**src/rtl/apb_regfile_slave.sv**
```systemverilog
// apb_regfile_slave: APB register file with byte strobes, wait states and read-only status registers.
// Transfer fields are latched at setup, so they cannot change during an access.
module apb_regfile_slave #(
    parameter int DATA_WIDTH = 32,
    parameter int ADDR_WIDTH = 32,
    parameter int NUM_REGS = 8,
    parameter int WAIT_STATES = 0,
    parameter logic [NUM_REGS-1:0] RO_MASK = '0
) (
    input  logic                           i_clk,
    input  logic                           i_reset,
    input  logic [ADDR_WIDTH-1:0]          PADDR,
    input  logic                           PSELx,
    input  logic                           PENABLE,
    input  logic                           PWRITE,
    input  logic [DATA_WIDTH-1:0]          PWDATA,
    input  logic [DATA_WIDTH/8-1:0]        PSTRB,
    output logic [DATA_WIDTH-1:0]          PRDATA,
    output logic                           PREADY,
    output logic                           PSLVERR,
    input  logic [NUM_REGS*DATA_WIDTH-1:0] i_status,
    output logic [NUM_REGS*DATA_WIDTH-1:0] o_regs
);
    localparam int BYTES = DATA_WIDTH / 8;
    localparam int LB = $clog2(BYTES);
    localparam int IW = $clog2(NUM_REGS);

    typedef enum logic [1:0] {IDLE, WAIT, DONE} state_t;

    state_t state = IDLE;
    logic [3:0] cnt = '0;
    logic [ADDR_WIDTH-1:0] addr_q = '0;
    logic write_q = 1'b0;
    logic [DATA_WIDTH-1:0] wdata_q = '0;
    logic [BYTES-1:0] strb_q = '0;
    logic [DATA_WIDTH-1:0] prdata_q = '0;
    logic pready_q = 1'b0;
    logic pslverr_q = 1'b0;
    logic [DATA_WIDTH-1:0] mem [NUM_REGS] = '{default: '0};

    logic setup, enter_done, valid, ro, err, ewrite;
    logic [ADDR_WIDTH-1:0] eaddr;
    logic [DATA_WIDTH-1:0] ewdata, rdval;
    logic [BYTES-1:0] estrb;
    logic [IW-1:0] idx;

    // With no wait states the commit edge is the setup edge, so the live bus is used.
    always_comb begin
        setup = state == IDLE && PSELx && !PENABLE;
        eaddr = state == IDLE ? PADDR : addr_q;
        ewrite = state == IDLE ? PWRITE : write_q;
        ewdata = state == IDLE ? PWDATA : wdata_q;
        estrb = state == IDLE ? PSTRB : strb_q;
        idx = eaddr[LB +: IW];
        valid = (eaddr & ADDR_WIDTH'(BYTES - 1)) == '0 && (eaddr >> (LB + IW)) == '0;
        ro = RO_MASK[idx];
        err = !valid || (ewrite && ro && |estrb);
        rdval = ro ? i_status[int'(idx) * DATA_WIDTH +: DATA_WIDTH] : mem[idx];
        enter_done = (setup && WAIT_STATES == 0) || (state == WAIT && PSELx && cnt == '0);
    end

    always_ff @(posedge i_clk) begin
        if (i_reset) begin
            state <= IDLE;
            cnt <= '0;
            pready_q <= 1'b0;
            pslverr_q <= 1'b0;
            prdata_q <= '0;
            for (int r = 0; r < NUM_REGS; r++) mem[r] <= '0;
        end else begin
            pready_q <= enter_done;
            pslverr_q <= enter_done && err;
            prdata_q <= (enter_done && !err && !ewrite) ? rdval : '0;
            if (enter_done && !err && ewrite)
                for (int b = 0; b < BYTES; b++)
                    if (estrb[b]) mem[idx][b*8 +: 8] <= ewdata[b*8 +: 8];
            if (setup) begin
                addr_q <= PADDR;
                write_q <= PWRITE;
                wdata_q <= PWDATA;
                strb_q <= PSTRB;
            end
            case (state)
                IDLE: if (setup) begin
                    state <= WAIT_STATES == 0 ? DONE : WAIT;
                    cnt <= 4'(WAIT_STATES - 1);
                end
                WAIT: if (!PSELx) state <= IDLE;
                      else if (cnt == '0) state <= DONE;
                      else cnt <= cnt - 4'd1;
                default: state <= IDLE;
            endcase
        end
    end

    assign PRDATA = prdata_q;
    assign PREADY = pready_q;
    assign PSLVERR = pslverr_q;

    for (genvar i = 0; i < NUM_REGS; i++) begin : g_out
        assign o_regs[i*DATA_WIDTH +: DATA_WIDTH] = RO_MASK[i] ? '0 : mem[i];
    end
endmodule

```
**config.mk**
```make
export PLATFORM = asap7
export DESIGN_NAME = apb_regfile_slave
export DESIGN_NICKNAME = d
export VERILOG_FILES = /design/src/rtl/apb_regfile_slave.sv
export SDC_FILE = /design/constraint.sdc
export NUM_CORES = 1
export LEC_CHECK = 0
export ABC_AREA = 1
export BUFFER_PORTS_ARGS = -buffer_cell BUFx4_ASAP7_75t_R
export CAP_MARGIN = 20
export CORE_MARGIN = 1
export CORE_UTILIZATION = 30
export CORNER = WC
export DETAILED_ROUTE_END_ITERATION = 10
export GPL_TIMING_DRIVEN = 0
export PLACE_DENSITY = 0.63
export SYNTH_ARGS = -nofsm -noshare
export SYNTH_HDL_FRONTEND = slang
export SYNTH_SLANG_ARGS = --single-unit
```
**constraint.sdc**
```tcl
# times in ps, capacitances in fF
create_clock -name i_clk -period 540 [get_ports i_clk]
set_input_delay 81 -clock i_clk [delete_from_list [all_inputs] [get_ports i_clk]]
set_output_delay 81 -clock i_clk [all_outputs]
set_load 2 [all_outputs]
```
== Word-level counts from Yosys, hierarchy flattened ==
Memories as Yosys holds them, arrays and structs flattened.
Index checks and enable logic that the tools add are counted.

* Bits in read-only memories: 8
* RAM bits: 256
* Memories: 2
* Bits in registers: 109
* Input bits: 329
* Word-level logic and storage cells: 84

{| class="wikitable"
|+ Memory list
! memory !! words !! width !! rd ports !! clocked after memory_dff !! wr ports !! RTL line !! source
|-
| mem || 8 || 32 || 9 || 0 || 8 || 39 || <nowiki>logic [DATA_WIDTH-1:0] mem [NUM_REGS] = '{default: '0};</nowiki>
|-
| (name not given) || 8 || 1 || 1 || 0 || 0 || 56 || <nowiki>ro = RO_MASK[idx];</nowiki>
|}

* $add $sub $neg: 1
* Reduce and logical (&&, ||, !) cells: 28
* Muxes and demuxes: 35
* Shifts and indexed selects: 1
* Bitwise logic cells: 2
* $lt $le $gt $ge: 1
* Eq/ne operators: 5

{| class="wikitable"
|+ Operators with widths
! cell !! number
|-
| variable part select 256 x 9 -> 32 bit || 1
|-
| two-way mux 32 bit || 4
|-
| zero test 32 bit || 2
|-
| OR reduction 32 bit || 1
|-
| two-way mux 1 bit || 20
|-
| two-way mux 4 bit || 5
|-
| logical AND 1 bit || 11
|-
| case mux 4 bit (2 select lines) || 1
|-
| two-way mux 2 bit || 3
|-
| != test 2 bit, second input constant || 3
|-
| zero test 1 bit || 4
|-
| zero test 4 bit || 1
|-
| < comparator 3 x 4 -> 1 bit, second input constant || 1
|-
| case mux 2 bit (2 select lines) || 1
|-
| AND reduction 2 bit || 2
|-
| AND reduction 4 bit || 1
|-
| OR reduction 4 bit || 1
|-
| subtractor 4 x 1 -> 4 bit, second input constant || 1
|-
| two-way mux 3 bit || 1
|-
| != test 3 x 2 -> 1 bit, second input constant || 1
|-
| equality test 2 x 1 -> 1 bit, second input constant || 1
|-
| zero test 2 bit || 1
|-
| logical OR 1 bit || 2
|-
| inverter 1 bit || 2
|-
| other kinds (2) || 2
|}

== Longest topological paths before layout ==
Gate-level depths: netlist of run 1.

* Word-level depth: 15
* Depth in mapped cells: 11

== Worst setup path after synthesis of run 1 ==
No wires, ideal clock.

* Kind: flip-flop to flip-flop
* From: register state[1]
* To: memory mem[0][12]
* Data arrival time: 461.4 ps
* Clock period less this slack: 491.2 ps
* Required time: 510.2 ps
* Slack: 48.8 ps
* Stages on the path, launching flop included: 11
* Setup time: 29.8 ps
* Cell sequence: DFFHQNx1 BUFx6f NAND2x1 OAI21x1 INVx2 AND3x1 BUFx3 BUFx6f BUFx2 NAND3x1 OAI21x1

{| class="wikitable"
|+ RTL lines
! element !! RTL line !! source
|-
| start, declared || 30 || <nowiki>state_t state = IDLE;</nowiki>
|-
| start signal, assigned || 85 || <nowiki>state <= WAIT_STATES == 0 ? DONE : WAIT;</nowiki>
|-
| end, declared || 39 ||
|}

==> results.tsv, run 1 <==
metric	value	unit
status	finished, violations left	
violations	negative setup slack	
syn_area_per_cell	0.131	um^2
fin_cells	2823	
syn-cell-area	266	um^2
use_m4	0.0608	
area_growth	26.3	%
worst_slew_pin_slew	135	ps
grtUsagem2	0.261	
p_clk_frac	0.373	
pwr-share-seq	0.484	
die-area	0.00101	mm^2
power.switching	0.000375	W
drive_gt1_frac	0.270	
synth_top_area_frac	0.393	
grt_pass1_vias	18300	
worst_hold_path_type	input port to register	
dp_hpwl	7.47	mm
hold_slack	6.69	ps
dp_cells	2670	
synth_area_leaders	DFFHQNx1 39%, NAND3x1 15%, OAI21x1 13%, NAND2x1 8.9%, INVx1 5.1%	
cts_sinks	359	
ys_seq_area_frac	0.393	
p_leak	5120	nW
p_comb_frac	0.143	
maxCapViolations	0	
h-tree-depth	1	
rsz0062_at_grt	yes	
m2Wirelength	3.70	mm
fin_crit	550	ps
cts_tree	done	
cp_max_fo	10	
routed_wl	9.47	mm
crit_type	register to register	
timing_hold_violations_final	0	
synth_nets	2362	
endpoint_kind	register	
drtIter0Drc	265	
place_ws	-57.7	ps
fin_tns_setup	-123	ps
p_int	0.00102	W
clk_latency	141	ps
ys_ff_latch	359	
ant_nets	0	
via_per_inst	7.38	
io_buffer_count	361	
antenna_cells	0	
worst_setup_path_start_kind	register	
fin_util	0.381	
finalSetupViolations	22	
fmax	1820	MHz
die_h	31.8	um
grt_pass1_wl	12.9	mm
core_area	884	um^2
power_density	4150	mW/mm^2
cts_root_buf	BUFx8	
yosysWarnings	1	
vias	20800	
fin_ws	-10.3	ps
grtUsagem3	0.202	
gp_congestion	0.598	
wl_m3	4.08	mm
min_period_over_period	1.02	
grt-ovfl-total	0	
cts-buffers-inserted	23	
yosys.area.top_type	DFFHQNx1	
nets	2859	
relSlewSlack	0.577	
fp.dieW	31.8	um
wire_per_inst	3.35	um
clk_pin_slew	23	ps
drt_pass1_iterations	4	
grt_usage	0.110	
fp-row-count	110	
ctsLongestPathBuffers	3	
start_util	0.301	
irDropWorstVdd	0.00244	V
synth_cell_types	25	
grt-busiest-layer	M2	
skew	17.1	ps
grt_start_max_net_pins	23	
worst-endpoint-required	647	ps
switching_share	0.269	
drc_errors	0	
wl_m4	1.43	mm
report.final.slew_viol_count	0	
syn-instance-count	2033	
ios	619	
arrival	658	ps
cell usage after synthesis:
library cell  instances
BUFx4f                1
INVx1               313
AND3x4                1
BUFx3                22
NAND2x2               5
AO21x1              118
AOI22x1               2
NAND2x1             271
NOR3x1                5
NOR2x1              139
INVx3                 2
AND4x1               52
BUFx2               119
INVx2                 3
AND3x1               15
OAI21x1             291
NOR2x2                2
AO22x1                8
AND2x2                6
DFFHQNx1            359
NAND3x1             256
AOI21x1              34
BUFx6f                6
BUFx12f               1
OR2x2                 2
path summary, 6_finish.rpt:
check                                 from                        to  slack [ps]  cells after the start
setup / recovery     state[1]$_SDFFE_PP0P_  mem[6][26]$_SDFFCE_PN0P_         -10                      9
hold / removal                    PSTRB[1]       strb_q[1]$_DFFE_PP_           7                      3
hold reg to reg   mem[6][11]$_SDFFCE_PN0P_  mem[6][11]$_SDFFCE_PN0P_          76                      1
setup reg to reg     state[1]$_SDFFE_PP0P_  mem[6][26]$_SDFFCE_PN0P_         -10                      9
area by class of cell:
class	instances	area (um^2)
inverters	318	14.1
flip-flops and latches	359	105
repair buffers	472	47.4
multi-input cells	1207	136
well taps	276	8.05
clock buffers	33	9.01
clock inverters	9	1.02
fillers	4224	547
plain buffers	149	16.3
critical path: stages (launching register included):
cell and delay, ps:
DFFHQNx1 102, BUFx6f 47, OAI21x1 66, BUFx2 53, AND3x1 35, BUFx3 50, BUFx6f 55, BUFx6f 49
NAND3x1 26, OAI21x1 16
flip-flops by register name (all words and copies together) (netlist names):
register	flops
mem	256
PRDATA	32
addr_q	32
wdata_q	32
strb_q	4
PREADY	1
PSLVERR	1
state	1
layer usage:
metal | up-vias | share of wire
M1 | 7485 | -
M4 | 234 | 0.15
M6 | 0 | 0.00011
M7 | - | 0
M2 | 11600 | 0.39
M5 | 6 | 0.028
M3 | 1516 | 0.43
cell families after synthesis:
kind of cell	after synthesis	share of synthesized area
AO/OA/AOI/OAI	453	0.186
AND/OR/NAND/NOR	754	0.324
buffers and inverters	467	0.0971
flip-flops	359	0.393
power by group through the flow:
stage	sequential [W]	combinational, W	clock (W)
after floorplan	0.000695	0.000127	0
after global placement	0.000696	0.000170	0
after detailed placement	0.000697	0.000172	0
after CTS	0.000676	0.000193	0.000522
after global routing	0.000677	0.000205	0.000539
final	0.000676	0.000199	0.000520
through the flow:
stage	total power (W)	instance area (um^2)
floorplan	0.000822	266
global placement	0.000867	311
detailed placement	0.000869	311
CTS	0.00139	334
global route	0.00142	336
finish	0.00140	336
layout by cell type, fill, tap and decap left out, drive strengths merged, types with 5 or more instances in the layout:
cell,n
AND2,6
AND3,16
AND4,52
AO21,118
AO22,8
AOI21,34
BUF,654
DFFHQN,359
INV,326
NAND2,276
NAND3,256
NOR2,141
NOR3,5
OAI21,291
timing repair:
item | in CTS | in global routing
setup endpoints to repair | 288 | 285
hold buffers | 64 | 0
hold endpoints to repair | 64 | 0
setup buffers | 38 | 9
pin swaps | 30 | 4
resized for setup | 121 | 45
Note: power is estimated with default switching activity, not from simulation.
==> inputs of run 2 (changes only) <==
- BUFFER_PORTS_ARGS: -buffer_cell BUFx4_ASAP7_75t_R -> -buffer_cell BUFx2_ASAP7_75t_R
- CTS_BUF_LIST: default -> BUFx8_ASAP7_75t_R
==> run 2 against run 1 <==
  * Clock power hardly changed
  * The flow now finishes without violations
  * Combinational power fell by 4%
  * Sequential power about the same
  * Power down 0.39%
  * Sequential share of layout area up 0.94 points
  * Flip-flop and latch count unchanged
  * Critical path depth unchanged
==> results.tsv, run 2 (synthesis gave the netlist of run 1 again) <==
metric	value	unit
largest_register_ffs	256	
cts_tree	done	
fin_tns_setup	0	ps
drc_errors	0	
p_int	0.00101	W
gp_congestion	0.591	
report.final.slew_viol_count	0	
cts_sinks	359	
rsz0062_at_grt	yes	
fp-row-count	110	
cts-buffers-inserted	47	
fin_crit	536	ps
top_register	mem	
start_util	0.301	
worst_setup_path_start_kind	register	
final_common_cell	BUFx2	
worst_slew_pin_slew	121	ps
grt_usage	0.109	
min_to	strb_q[3]$_DFFE_PP_	
cts_root_buf	BUFx8	
endpoint_kind	register	
rr_endpoint	PRDATA[8]$_SDFF_PP0_	
die_h	31.8	um
grt_pass1_vias	17900	
worst-endpoint-required	638	ps
drive_gt1_frac	0.273	
grt-ovfl-total	0	
wl_m3	3.94	mm
fmax	1870	MHz
fp.dieW	31.8	um
n_fill_cell	4461	
drt_pass1_iterations	4	
io_buffer_count	361	
timing_hold_violations_final	0	
worst_hold_path_type	input port to register	
area_growth	22.6	%
maxCapViolations	0	
ant_nets	0	
crit_type	register to register	
regArea	105	um^2
min_from	PSTRB[3]	
status	completed	
switching_share	0.271	
fin_cells	2860	
grt_pass1_wl	12.7	mm
dp_hpwl	7.29	mm
min_period_over_period	0.992	
multi_input_area	136	um^2
hold_depth	3	
pwr-share-seq	0.486	
arrival	634	ps
p_comb_frac	0.137	
power.total	0.00139	W
final_cell_mix	489 x BUFx2, 359 x DFFHQNx1, 329 x INVx1	
p_leak	4480	nW
routed_wl	9.38	mm
crit-reg2reg-launch	state[1]$_SDFFE_PP0P_	
skew	11.4	ps
m2Wirelength	3.70	mm
cp_max_fo	10	
p_clk_frac	0.377	
core_area	884	um^2
nets	2875	
via_per_inst	7.25	
vias	20700	
ctsLongestPathBuffers	3	
dp_cells	2670	
rr_worst_depth	9	
power_density	4260	mW/mm^2
finalSetupViolations	0	
h-tree-depth	2	
wire_per_inst	3.28	um
clk_latency	132	ps
regToRegSetupSlack	4	ps
relSlewSlack	0.622	
drtIter0Drc	235	
irDropWorstVdd	0.00231	V
antenna_cells	0	
grt_start_max_net_pins	15	
power.switching	0.000377	W
ios	619	
wl_m4	1.48	mm
die-area	0.00101	mm^2
clk_pin_slew	22	ps
## run 2: power by group through the flow
stage	registers, W	clock network [W]	logic [W]
after floorplan	0.000695	0	0.000127
after global placement	0.000696	0	0.000166
after detailed placement	0.000696	0	0.000167
after CTS	0.000676	0.000526	0.000185
after global routing	0.000677	0.000549	0.000197
final	0.000676	0.000523	0.000191
## run 2: worst max path at each step
| stage | end | slack [ps] | startpoint |
|---|---|---|---|
| after CTS | mem[3][14]$_SDFFCE_PN0P_ | -0.5 | state[1]$_SDFFE_PP0P_ |
| after global routing | mem[6][4]$_SDFFCE_PN0P_ | -1 | state[1]$_SDFFE_PP0P_ |
| after floorplan | mem[0][12]$_SDFFCE_PN0P_ | 49 | state[1]$_SDFFE_PP0P_ |
| after detailed placement | mem[1][24]$_SDFFCE_PN0P_ | -55 | state[1]$_SDFFE_PP0P_ |
| after global placement | mem[1][24]$_SDFFCE_PN0P_ | -58 | state[1]$_SDFFE_PP0P_ |
| final | PRDATA[8]$_SDFF_PP0_ | 4 | state[1]$_SDFFE_PP0P_ |
## run 2: worst max-delay path: stages (launching register included)
cell	delay, ps
DFFHQNx1	100
BUFx6f	49
OAI21x1	62
BUFx3	51
AND3x1	36
BUFx3	52
BUFx4f	65
NAND2x1	24
AND4x1	32
AOI21x1	26
## run 2: cell type report
cell class / instances / share of cell area
flip-flops and latches: 359 / 0.321
repair buffers: 464 / 0.111
clock buffers: 55 / 0.0295
clock inverters: 32 / 0.00620
inverters: 318 / 0.0430
well taps: 276 / 0.0246
plain buffers: 149 / 0.0491
multi-input cells: 1207 / 0.416
## run 2: metal layers
layer | GRT usage | up-vias | part of all wire
M7 | 0 | - | 0
M6 | 0 | 0 | 0.00011
M5 | 0.0192 | 2 | 0.028
M4 | 0.0700 | 231 | 0.16
M3 | 0.195 | 1443 | 0.42
M2 | 0.255 | 11500 | 0.39
M1 | - | 7538 | -
## run 2: per-stage QoR
| step | utilization | hold WS, ps | setup slack, ps | instance area [um^2] |
|---|---|---|---|---|
| 2_1_floorplan | - | 74.3 | 48.8 | 266 |
| 3_3_place_gp | 0.340 | 75.9 | -57.9 | 301 |
| 3_5_place_dp | 0.340 | 76.8 | -55.0 | 301 |
| 4_1_cts | 0.366 | 2.90 | -0.467 | 324 |
| 5_1_grt | 0.370 | 0.725 | -1.33 | 327 |
| 6_report | 0.370 | 9.19 | 4.21 | 327 |
## run 2: repair_timing
item / 4_1_cts / 5_1_grt
gates cloned: 0 / 0
hold buffers: 64 / 0
endpoints found under the hold margin: 64 / 0
gates resized for setup: 79 / 76
setup endpoints to repair: 284 / 281
setup buffers: 34 / 5
pin swaps: 28 / 6
